==> config.mk <==
export PLATFORM = asap7
export DESIGN_NAME = cpu_sequencer
export DESIGN_NICKNAME = d
export VERILOG_FILES = /design/src/rtl/cpu_sequencer.sv
export SDC_FILE = /design/constraint.sdc
export NUM_CORES = 1
export LEC_CHECK = 0
export BUFFER_PORTS_ARGS = -buffer_cell BUFx2_ASAP7_75t_R
export CAP_MARGIN = 20
export CORE_MARGIN = 1.5
export CORE_UTILIZATION = 53
export CORNER = TC
export CTS_CLUSTER_SIZE = 16
export DETAILED_ROUTE_END_ITERATION = 10
export GPL_TIMING_DRIVEN = 0
export PLACE_DENSITY = 0.8
export SYNTH_ARGS = -nofsm -noshare
export SYNTH_HDL_FRONTEND = slang
export SYNTH_SLANG_ARGS = --single-unit
==> constraint.sdc <==
# times in ps, capacitances in fF
create_clock -name clk -period 330 [get_ports clk]
set_input_delay 0 -clock clk [delete_from_list [all_inputs] [get_ports clk]]
set_output_delay 0 -clock clk [all_outputs]
set_load 1 [all_outputs]
==> src/rtl/cpu_sequencer.sv <==
// rtl/cpu_sequencer.sv - instruction fetch/execute sequencer for the 16-bit CPU core
// Optional single-step input enabled by defining SEQ_SINGLE_STEP_EN.
module cpu_sequencer #(
    parameter logic [15:0] RESET_PC = 16'h0000,
    parameter int          TIMEOUT  = 0
) (
    input  logic        clk,
    input  logic        rst,
    input  logic        i_run,
`ifdef SEQ_SINGLE_STEP_EN
    input  logic        i_step,
`endif
    output logic        o_mem_req,
    output logic [15:0] o_mem_addr,
    input  logic [7:0]  i_mem_rdata,
    input  logic        i_mem_ack,
    output logic [15:0] o_inst,
    output logic [7:0]  o_data,
    output logic        o_dec_en,
    input  logic        i_inst_branch,
    input  logic        i_if_zero,
    input  logic        i_if_not_zero,
    input  logic        i_if_else,
    input  logic        i_if_not_else,
    input  logic [15:0] i_rhs,
    input  logic        i_acc_zero,
    output logic [15:0] o_pc,
    output logic        o_else_flag,
    output logic        o_busy,
    output logic        o_fault
);
    typedef enum logic [2:0] {
        S_IDLE, S_FETCH_HI, S_FETCH_LO, S_FETCH_DATA, S_EXEC, S_FAULT
    } state_t;

    localparam logic [31:0] TO_LAST = 32'(TIMEOUT - 1);

    state_t      r_state;
    logic [15:0] r_pc, r_start_pc, r_inst, r_mem_addr;
    logic [7:0]  r_data;
    logic        r_mem_req, r_dec_en, r_else_flag, r_skip, r_fault;
    logic [31:0] r_wait;

    logic        w_start, w_continue, w_timeout, w_any_flag, w_cond, w_data_inst;
    logic [15:0] w_pc_inc, w_pc_exec;

`ifdef SEQ_SINGLE_STEP_EN
    logic r_step_mode;
    assign w_start    = i_run | i_step;
    assign w_continue = i_run & ~r_step_mode;
`else
    assign w_start    = i_run;
    assign w_continue = i_run;
`endif

    assign w_pc_inc    = r_pc + 16'd1;
    assign w_data_inst = (r_inst[15:14] == 2'b10) && (r_inst[10:9] == 2'b01);
    assign w_any_flag  = i_if_zero | i_if_not_zero | i_if_else | i_if_not_else;
    // No condition flag set means "always true", which also covers non-IF instructions.
    assign w_cond      = ~w_any_flag
                       | (i_if_zero & i_acc_zero) | (i_if_not_zero & ~i_acc_zero)
                       | (i_if_else & r_else_flag) | (i_if_not_else & ~r_else_flag);
    assign w_pc_exec   = (!r_skip && i_inst_branch) ? (r_start_pc + i_rhs) : r_pc;
    assign w_timeout   = (TIMEOUT > 0) && r_mem_req && !i_mem_ack && (r_wait == TO_LAST);

    always_ff @(posedge clk or posedge rst) begin
        if (rst) begin
            r_state     <= S_IDLE;
            r_pc        <= RESET_PC;
            r_start_pc  <= RESET_PC;
            r_inst      <= 16'h0000;
            r_data      <= 8'h00;
            r_mem_req   <= 1'b0;
            r_mem_addr  <= RESET_PC;
            r_dec_en    <= 1'b0;
            r_else_flag <= 1'b0;
            r_skip      <= 1'b0;
            r_fault     <= 1'b0;
            r_wait      <= 32'd0;
`ifdef SEQ_SINGLE_STEP_EN
            r_step_mode <= 1'b0;
`endif
        end else begin
            r_dec_en <= 1'b0;
            if (r_mem_req && !i_mem_ack)
                r_wait <= r_wait + 32'd1;
            case (r_state)
                S_IDLE: begin
                    if (w_start) begin
                        r_state    <= S_FETCH_HI;
                        r_start_pc <= r_pc;
                        r_mem_req  <= 1'b1;
                        r_mem_addr <= r_pc;
                        r_wait     <= 32'd0;
`ifdef SEQ_SINGLE_STEP_EN
                        r_step_mode <= ~i_run;
`endif
                    end
                end
                S_FETCH_HI, S_FETCH_LO, S_FETCH_DATA: begin
                    if (w_timeout) begin
                        r_state   <= S_FAULT;
                        r_mem_req <= 1'b0;
                        r_fault   <= 1'b1;
                    end else if (i_mem_ack) begin
                        r_pc       <= w_pc_inc;
                        r_mem_addr <= w_pc_inc;
                        r_wait     <= 32'd0;
                        if (r_state == S_FETCH_HI) begin
                            r_inst[15:8] <= i_mem_rdata;
                            r_state      <= S_FETCH_LO;
                        end else if (r_state == S_FETCH_LO && w_data_inst) begin
                            r_inst[7:0] <= i_mem_rdata;
                            r_state     <= S_FETCH_DATA;
                        end else begin
                            if (r_state == S_FETCH_LO)
                                r_inst[7:0] <= i_mem_rdata;
                            else
                                r_data <= i_mem_rdata;
                            r_state   <= S_EXEC;
                            r_mem_req <= 1'b0;
                            r_dec_en  <= ~r_skip;
                        end
                    end
                end
                S_EXEC: begin
                    if (r_skip) begin
                        r_skip <= 1'b0;
                    end else begin
                        r_skip <= ~w_cond;
                        if (i_if_zero | i_if_not_zero)
                            r_else_flag <= ~w_cond;
                    end
                    r_pc       <= w_pc_exec;
                    r_mem_addr <= w_pc_exec;
                    if (w_continue) begin
                        r_state    <= S_FETCH_HI;
                        r_start_pc <= w_pc_exec;
                        r_mem_req  <= 1'b1;
                        r_wait     <= 32'd0;
                    end else begin
                        r_state <= S_IDLE;
                    end
`ifdef SEQ_SINGLE_STEP_EN
                    r_step_mode <= 1'b0;
`endif
                end
                default: ;
            endcase
        end
    end

    assign o_mem_req   = r_mem_req;
    assign o_mem_addr  = r_mem_addr;
    assign o_inst      = r_inst;
    assign o_data      = r_data;
    assign o_dec_en    = r_dec_en;
    assign o_pc        = r_pc;
    assign o_else_flag = r_else_flag;
    assign o_busy      = (r_state != S_IDLE) && (r_state != S_FAULT);
    assign o_fault     = r_fault;
endmodule

==> results.ini, run 1 <==
[status]
status = complete, but fails checks
failed_checks = setup timing

[timing]
slew_violations = 0
finalHoldViolations = 0
setup_violations = 38
skew_ps = 4.799
min_period_ps = 370.1
fin_ws_ps = -40.06
max-slew-margin-rel = 0.6457
tightestPinTransition_ps = 113.4
fin_crit_sh = 1.121
max_freq_ghz = 2.702
rsz0062_at_grt = yes

[layout]
final_util = 0.6805
area_growth_pct = 26.06
diodes = 0
drive_above_1_share = 0.4647
num-fill-cells = 773
fin_area_um2 = 101.3
final_nets = 895
finalNonFillerCells = 953

[setup_path]
crit_start = r_start_pc[0]$_DFFE_PP0P_
r2r-start = r_start_pc[0]$_DFFE_PP0P_
critical_path.max_fanout = 3
path_class = reg2reg
cp-end-kind = flop
critical_path.endpoint = o_mem_addr[6]$_DFFE_PP0P_
r2r_slack_ps = -40
reg2reg_depth = 12
cp_data_arrival_time_ps = 430
r2r_end = o_mem_addr[6]$_DFFE_PP0P_
cp.required_ps = 390
critPathLaunchType = flop

[pwr]
power_density_nw_per_um2 = 21310
leakagePower_uw = 0.07562
ir_worst_vdd_mv = 5.037
total_power_uw = 2160

[placed_design]
hpwl_mm = 1.504
port_buffers = 93
gp_congestion = 0.6203
dp_cells = 869
pre_cts_ws_ps = -66.06
placed_area_um2 = 93.95

[yosys]
ys_seq_area_frac = 0.3725
ys_types = 44
synth_seq_cells = 79
post_synth_inst_count = 606
synth_flop_cell = DFFASRHQNx1
async_flop_share = 1.000
syn_avg_cell_area_um2 = 0.1327
yosys_warnings = 1
syn_area_um2 = 80.39

[clock_network]
cts_tree = built
insertion_delay_ps = 65
numClockSinks = 79
cts_root_buf = BUFx4
numCtsBuffers = 9
clockBufferDepth = 2
cts.clk_slew.worst_paths_ps = 24
htreeDepth = 3

[global_routing]
grt_pass1_vias = 6425
grt_max_degree = 30
grt_pass1_wl_mm = 3.181
grt_usage = 0.1060
grt_remaining_overflow = 0

[die]
initial_core_util = 0.5398
num_io_pins = 95
die_x_um = 15.32
fp-row-count = 45
dieArea_um2 = 234.6
fp.dieH_um = 15.32
core_um2 = 148.9

[flow_run]
cap_violations = 0

[drt]
vias = 6872
drt-pass1-iter-count = 4
drt_iter0_markers = 214
route.detailed.drc = 0
wirelength_mm = 2.030
routedWlPerCell_um = 2.130
via_per_inst = 7.211
ant_nets = 0

[min_path]
hold_class = in2reg

## synthesized netlist by cell type (2+ instances only)
| cell type | n | area (µm²) |
|---|---|---|
| INVx2 | 2 | 0.1166 |
| AND2x2 | 31 | 2.712 |
| MAJx2 | 4 | 0.5249 |
| XOR2x2 | 3 | 0.4811 |
| OA211x2 | 29 | 3.383 |
| OA22x2 | 3 | 0.4374 |
| AOI21x1 | 15 | 1.750 |
| AND4x2 | 2 | 0.2333 |
| OR2x4 | 2 | 0.2333 |
| AO32x1 | 6 | 0.6998 |
| OR4x1 | 4 | 0.4082 |
| XNOR2x2 | 27 | 4.330 |
| AO22x1 | 4 | 0.5249 |
| OR2x2 | 13 | 1.137 |
| INVx1 | 90 | 3.937 |
| AND4x1 | 7 | 0.7144 |
| OA21x2 | 56 | 5.715 |
| BUFx2 | 26 | 1.895 |
| NAND2x1 | 49 | 4.287 |
| NOR2x1 | 12 | 1.050 |
| AND3x1 | 17 | 1.487 |
| AO221x1 | 8 | 1.166 |
| OA33x2 | 3 | 0.4374 |
| DFFASRHQNx1 | 79 | 29.95 |
| OAI21x1 | 5 | 0.5832 |
| AO21x1 | 41 | 3.587 |
| AOI22x1 | 21 | 3.062 |
| AO211x2 | 2 | 0.4666 |
| BUFx6f | 3 | 0.4374 |
| NAND3x1 | 2 | 0.3208 |
| OR3x1 | 27 | 2.362 |
## logic make-up after synthesis
| logic type | count (synthesis) | synth area share |
|---|---|---|
| xor gates and xnor gates | 30 | 0.05985 |
| AOI/OAI and AO/OA | 197 | 0.2809 |
| and+or+nand+nor | 171 | 0.1960 |
| other | 2 | 0.001088 |
| DFF | 79 | 0.3725 |
| adders and majority gates | 5 | 0.009068 |
| buffers and inverters | 122 | 0.08052 |
## sequential cells by signal, summed over array words and instances (netlist names)
signal,cells
o_inst,16
r_state,3
o_pc,16
o_data,8
o_mem_req,1
r_start_pc,16
o_dec_en,1
o_mem_addr,16
o_else_flag,1
r_skip,1
## per-stage QoR
stage,hold slack [ps],TNS (ps)
2_1_floorplan,10.67,-247.7
3_3_place_gp,30.18,-830.1
3_5_place_dp,30.54,-1009
4_1_cts,4.299,-717.2
5_1_grt,4.559,-1096
6_report,5.110,-763.7
## worst max-delay path, stage by stage, from the launching register on
cell and delay [ps]:
DFFASRHQNx1 62, INVx1 13, AND2x2 24, FAx1 26, INVx1 13, MAJx2 34
BUFx3 22, AOI211x1 21, OR2x2 26, XNOR2x2 35, OA211x2 35, OR3x1 31
OA21x2 19
## per-layer routing
layer / wire (µm) / vias to the layer above / GRT usage
M1: - / 2501 / -
M7: 0 / - / 0
M3: 1038 / 598 / 0.2267
M6: 0 / 0 / 0
M5: 61 / 0 / 0.02457
M4: 278 / 87 / 0.03578
M2: 652 / 3686 / 0.2270
## worst min-delay path by stage
stage	cells after the start	from	slack, ps	end
finish	5	i_inst_branch	5	r_start_pc[0]$_DFFE_PP0P_
global route	5	i_inst_branch	5	r_start_pc[0]$_DFFE_PP0P_
CTS	5	i_inst_branch	4	r_start_pc[0]$_DFFE_PP0P_
detailed placement	2	i_mem_rdata[7]	31	o_inst[15]$_DFFE_PP0P_
global placement	2	i_mem_rdata[7]	30	o_inst[15]$_DFFE_PP0P_
floorplan	1	i_mem_rdata[2]	11	o_inst[10]$_DFFE_PP0P_
## final cells by class
cell class                      count  area [µm²]  share of cell area
Sequential cell                    79       29.95              0.2955
Inverter                           92       4.082             0.04028
Clock inverter                      3      0.2187            0.002158
Multi-Input combinational cell    403       44.25              0.4366
Clock buffer                       11       1.298             0.01280
Buffer                             28       2.187             0.02158
Timing Repair Buffer              167       13.24              0.1306
Tap cell                           90       2.624             0.02590
Tie cell                           80       3.499             0.03453
## placed cells by master (no fill, tap or decap), drive strengths merged, types with 4 or more instances in the layout
master / count
AND2: 31
AND3: 17
AND4: 9
AO21: 41
AO22: 4
AO221: 8
AO32: 6
AOI21: 15
AOI22: 21
BUF: 206
DFFASRHQN: 79
INV: 95
MAJ: 4
NAND2: 50
NOR2: 12
OA21: 56
OA211: 29
OAI21: 5
OR2: 15
OR3: 28
OR4: 5
TIEHI: 79
XNOR2: 27
## what timing repair did
| action | in CTS | in global routing |
|---|---|---|
| pin swaps | 38 | 19 |
| setup buffers | 18 | 9 |
| endpoints found under the setup margin | 37 | 44 |
| gates resized for setup | 8 | 5 |
| hold buffers | 45 | 0 |
| hold endpoints to repair | 55 | 0 |
## where the power goes
part           switching (µW)  internal [µW]
logic                     679            710
clock network            96.5           75.5
registers                 114            484
total                     889           1270
No activity file was read; power rests on OpenSTA's default activity.
==> run 2: changes to the inputs <==
--- a/config.mk
+++ b/config.mk
@@ -14,6 +14,7 @@
 export DETAILED_ROUTE_END_ITERATION = 10
 export GPL_TIMING_DRIVEN = 0
 export PLACE_DENSITY = 0.8
+export REMOVE_ABC_BUFFERS = 1
 export SYNTH_ARGS = -nofsm -noshare
 export SYNTH_HDL_FRONTEND = slang
 export SYNTH_SLANG_ARGS = --single-unit
==> results.ini, run 2 (same netlist as run 1, synthesis figures left out) <==
[pwr]
power_density_nw_per_um2 = 21250
leakagePower_uw = 0.07342
ir_worst_vdd_mv = 5.268

[setup_path]
cp-end-kind = flop
r2r_slack_ps = -45
path_cells = INVx1, AND2x2, FAx1, INVx1, MAJx2, AO211x2, AO221x1, AO221x1, XNOR2x2, OA22x2, AOI22x1
cp_data_arrival_time_ps = 420
critPathLaunchType = flop
path_class = reg2reg
crit_slowest_cell = DFFASRHQNx1
critical_path.max_fanout = 3
cp.required_ps = 375
cpPeakStageDelay_ps = 63
reg2reg_depth = 11
r2r_end = r_start_pc[14]$_DFFE_PP0P_
r2r-start = r_start_pc[0]$_DFFE_PP0P_

[timing]
setup_violations = 38
max_freq_ghz = 2.667
rsz0062_at_grt = yes
fin_crit_sh = 1.136
slew_violations = 0
tightestPinTransition_ps = 147.5
min_period_ps = 375.0
finalHoldViolations = 0
hold_slack_ps = 5.181
fin_ws_ps = -45.00
max-slew-margin-rel = 0.5392
skew_ps = 4.944

[min_path]
min_path_cells = 4
hold_class = in2reg
min_from = i_rhs[0]
hold_end = o_pc[0]$_DFFE_PP0P_

[layout]
seqCellArea_um2 = 29.95
diodes = 0
fin_area_um2 = 100.3
finalNonFillerCells = 936
layout_common_cells = BUFx2 (139), INVx1 (89), DFFASRHQNx1 (79), TIEHIx1 (79), OA21x2 (56)
final_nets = 876
area_growth_pct = 24.81
multi_input_area_um2 = 44.57
num-fill-cells = 730
drive_above_1_share = 0.4574
final_common_cell = BUFx2
final_util = 0.6737

[drt]
drt-pass1-iter-count = 6
drt_iter0_markers = 157
ant_nets = 0
dr_wl_m4_um = 233
via_per_inst = 7.250
vias = 6786
dr_wl_m3_mm = 1.006
route.detailed.drc = 0
wl_m2_um = 683
wirelength_mm = 1.976
routedWlPerCell_um = 2.111

[clock_network]
insertion_delay_ps = 66
cts.clk_slew.worst_paths_ps = 27
numCtsBuffers = 9
numClockSinks = 79
htreeDepth = 3
cts_root_buf = BUFx4
clockBufferDepth = 2
cts_tree = built

[placed_design]
hpwl_mm = 1.385
pre_cts_ws_ps = -128.4
dp_cells = 840
placed_area_um2 = 91.59
gp_congestion = 0.5912
port_buffers = 93

[status]
status = complete, but fails checks
failed_checks = setup timing

[global_routing]
grt_usage = 0.1027
grt_pass1_vias = 6218
grt.busiest_layer = M2
grt_remaining_overflow = 0
grtUsagem2 = 0.2254
grt_max_degree = 25
grtUsagem3 = 0.2181
grt.m4_usage = 0.03203
grt_pass1_wl_mm = 3.097

[die]
fp-row-count = 45
num_io_pins = 95
dieArea_um2 = 234.6
core_um2 = 148.9
fp.dieH_um = 15.32
initial_core_util = 0.5398
die_x_um = 15.32

[flow_run]
cap_violations = 0

-- run 2: repair_timing --
action                                 4_1_cts  5_1_grt
pin swaps                                   35       19
setup endpoints to repair                   51       40
resized for setup                           15        1
endpoints found under the hold margin       82        1
hold buffers                                45        1
cloned                                       1        0
setup buffers                               30        4
-- run 2: metrics by stage --
step | total power [µW] | TNS, ps
CTS | 2118 | -513.5
global placement | 1816 | -3404
detailed placement | 1836 | -3688
global route | 2210 | -940.4
floorplan | 1573 | -1414
finish | 2132 | -589.6
-- run 2: cell type report --
type / instances / share of cell area
Clock inverter: 7 / 0.009009
Tie cell: 80 / 0.03487
Timing Repair Buffer: 175 / 0.1376
Inverter: 92 / 0.04054
Tap cell: 90 / 0.02616
Multi-Input combinational cell: 404 / 0.4442
Clock buffer: 9 / 0.009154
Sequential cell: 79 / 0.2985
-- run 2: worst max-delay path, delay by kind of cell (launching register included) --
kind                     cells  cell delay [ps]
XOR/XNOR                     1               31
AO/OA/AOI/OAI                5              144
buffers and inverters        2               29
AND/OR/NAND/NOR              1               24
flip-flops                   1               63
adder cells (fa/ha/maj)      2               61
-- run 2: worst max-delay path by stage --
stage / startpoint / slack [ps] / to
2_1_floorplan: r_state[1]$_DFFE_PP0P_ / -64 / o_mem_addr[15]$_DFFE_PP0P_
4_1_cts: r_start_pc[0]$_DFFE_PP0P_ / -46 / r_start_pc[14]$_DFFE_PP0P_
3_3_place_gp: r_state[1]$_DFFE_PP0P_ / -123 / o_mem_addr[5]$_DFFE_PP0P_
3_5_place_dp: r_state[1]$_DFFE_PP0P_ / -128 / o_mem_addr[5]$_DFFE_PP0P_
5_1_grt: r_start_pc[0]$_DFFE_PP0P_ / -54 / r_start_pc[14]$_DFFE_PP0P_
6_report: r_start_pc[0]$_DFFE_PP0P_ / -45 / r_start_pc[14]$_DFFE_PP0P_
-- run 2: routing by layer --
| layer | vias up | part of all wire |
|---|---|---|
| M4 | 65 | 0.12 |
| M2 | 3732 | 0.35 |
| M5 | 0 | 0.026 |
| M1 | 2466 | - |
| M7 | - | 0 |
| M6 | 0 | 0 |
| M3 | 523 | 0.51 |
-- run 2: where the power goes --
part	internal (µW)	switching [µW]	leakage (µW)
sequential	484	118	0.0144
clock	62.1	116	0.00192
combinational	691	661	0.0571
total	1240	895	0.0734
==> run 3: changes to the inputs <==
--- a/config.mk
+++ b/config.mk
@@ -7,13 +7,12 @@
 export LEC_CHECK = 0
 export BUFFER_PORTS_ARGS = -buffer_cell BUFx2_ASAP7_75t_R
 export CAP_MARGIN = 20
-export CORE_MARGIN = 1.5
-export CORE_UTILIZATION = 53
+export CORE_UTILIZATION = 58
 export CORNER = TC
 export CTS_CLUSTER_SIZE = 16
 export DETAILED_ROUTE_END_ITERATION = 10
 export GPL_TIMING_DRIVEN = 0
-export PLACE_DENSITY = 0.8
+export PLACE_DENSITY = 0.83
 export REMOVE_ABC_BUFFERS = 1
 export SYNTH_ARGS = -nofsm -noshare
 export SYNTH_HDL_FRONTEND = slang
==> constraint.sdc (replaced) <==
# times in ps, capacitances in fF
create_clock -name clk -period 360 [get_ports clk]
set_input_delay 54 -clock clk [delete_from_list [all_inputs] [get_ports clk]]
set_output_delay 54 -clock clk [all_outputs]
set_load 1 [all_outputs]
==> results.ini, run 3 (same netlist as run 1, synthesis figures left out) <==
[drt]
drt-pass1-iter-count = 4
ant_nets = 0
drt_iter0_markers = 181
route.detailed.drc = 0
dr_wl_m3_um = 904
vias = 6391
wl_m2_um = 612
wirelength_mm = 1.812
routedWlPerCell_um = 2.073
via_per_inst = 7.312
dr_wl_m4_um = 242

[layout]
finalNonFillerCells = 874
seqCellArea_um2 = 29.95
num-fill-cells = 716
final_nets = 818
layout_common_cells = BUFx2 (95), INVx1 (89), DFFASRHQNx1 (79), TIEHIx1 (79), OA21x2 (56)
diodes = 0
final_common_cell = BUFx2
area_growth_pct = 19.22
multi_input_area_um2 = 44.32
drive_above_1_share = 0.4099

[clock_network]
cts_tree = built
htreeDepth = 3
numCtsBuffers = 9
cts.clk_slew.worst_paths_ps = 26
numClockSinks = 79
cts_root_buf = BUFx4
clockBufferDepth = 2
insertion_delay_ps = 65

[placed_design]
dp_cells = 836
hpwl_mm = 1.313
pre_cts_ws_ps = -94.01
port_buffers = 93
gp_congestion = 0.5807

[timing]
hold_slack_ps = 11.06
finalHoldViolations = 0
setup_tns_ps = -43.10
min_period_ps = 371.5
setup_violations = 6
tightestPinTransition_ps = 148.1
max_freq_ghz = 2.692
skew_ps = 4.676
max-slew-margin-rel = 0.5372
slew_violations = 0
fin_crit_sh = 1.032
rsz0062_at_grt = yes
fin_ws_ps = -11.52

[die]
fp.dieH_um = 13.77
num_io_pins = 95
core_um2 = 136.0
fp-row-count = 43
die_x_um = 13.77
initial_core_util = 0.5909
dieArea_um2 = 189.7

[pwr]
ir_worst_vdd_mv = 6.915
leakagePower_uw = 0.06884
power_density_nw_per_um2 = 19960

[setup_path]
cp-end-kind = flop
critical_path.max_fanout = 3
path_class = reg2reg
critPathLaunchType = flop
cp.required_ps = 405
cp_data_arrival_time_ps = 417

[min_path]
hold_class = in2reg

[global_routing]
grt_usage = 0.1153
grt_pass1_wl_mm = 2.855
grt_remaining_overflow = 0
grt_pass1_vias = 5879
grt_max_degree = 32

[status]
failed_checks = setup timing
status = complete, but fails checks

[flow_run]
cap_violations = 0

-- run 3: through the flow --
step	power [µW]	util	instance area (µm²)
global placement	1658	0.6665	90.67
CTS	1901	0.7014	95.43
floorplan	1442	-	81.39
global route	1978	0.7045	95.85
detailed placement	1679	0.6732	91.59
finish	1913	0.7045	95.85
-- run 3: layer usage --
metal,up-vias,share of wire,GRT usage
M6,0,0,0
M5,0,0.029,0.03113
M4,75,0.13,0.03583
M2,3445,0.34,0.2643
M1,2350,-,-
M3,521,0.50,0.2333
M7,-,0,0
-- run 3: layout make-up --
type,instances,share of cell area
inverter,92,0.04244
clock buffer,13,0.01719
tap,86,0.02616
tie,80,0.03651
sequential,79,0.3124
clock inverter,3,0.002890
timing repair buffer,117,0.09994
multi-input combinational,404,0.4624
-- run 3: path summary, 6_finish.rpt --
check / from / endpoint / slack, ps / cells after the start
setup / recovery: r_start_pc[0]$_DFFE_PP0P_ / r_start_pc[14]$_DFFE_PP0P_ / -12 / 11
hold / removal: i_mem_rdata[4] / o_inst[12]$_DFFE_PP0P_ / 11 / 2
setup reg to reg: r_start_pc[0]$_DFFE_PP0P_ / r_start_pc[14]$_DFFE_PP0P_ / -12 / 11
hold reg to reg: o_mem_addr[4]$_DFFE_PP0P_ / o_mem_addr[4]$_DFFE_PP0P_ / 56 / 1
max in group asynchronous: rst / o_inst[3]$_DFFE_PP0P_ / 255 / 6
min in group asynchronous: rst / o_mem_addr[2]$_DFFE_PP0P_ / 20 / 4
-- run 3: worst max-delay path: stages, from the launching register on --
cell and delay (ps):
DFFASRHQNx1 62, INVx1 14, AND2x2 24, FAx1 25
INVx1 16, MAJx2 35, AO211x2 26, AO221x1 32
AO221x1 33, XNOR2x2 31, OA22x2 35, AOI22x1 16
-- run 3: power by group --
| part | switching (µW) | leakage (µW) | internal [µW] |
|---|---|---|---|
| combinational | 584 | 0.0520 | 591 |
| clock | 94.1 | 0.00243 | 88.6 |
| sequential | 111 | 0.0144 | 444 |
| total | 790 | 0.0688 | 1120 |
-- run 3: what timing repair did --
action / in CTS / in global routing
setup buffers: 16 / 3
endpoints found under the setup margin: 45 / 20
gates cloned: 1 / 0
gates resized for setup: 8 / 3
endpoints found under the hold margin: 1 / 1
pin swaps: 13 / 15
hold buffers: 1 / 1
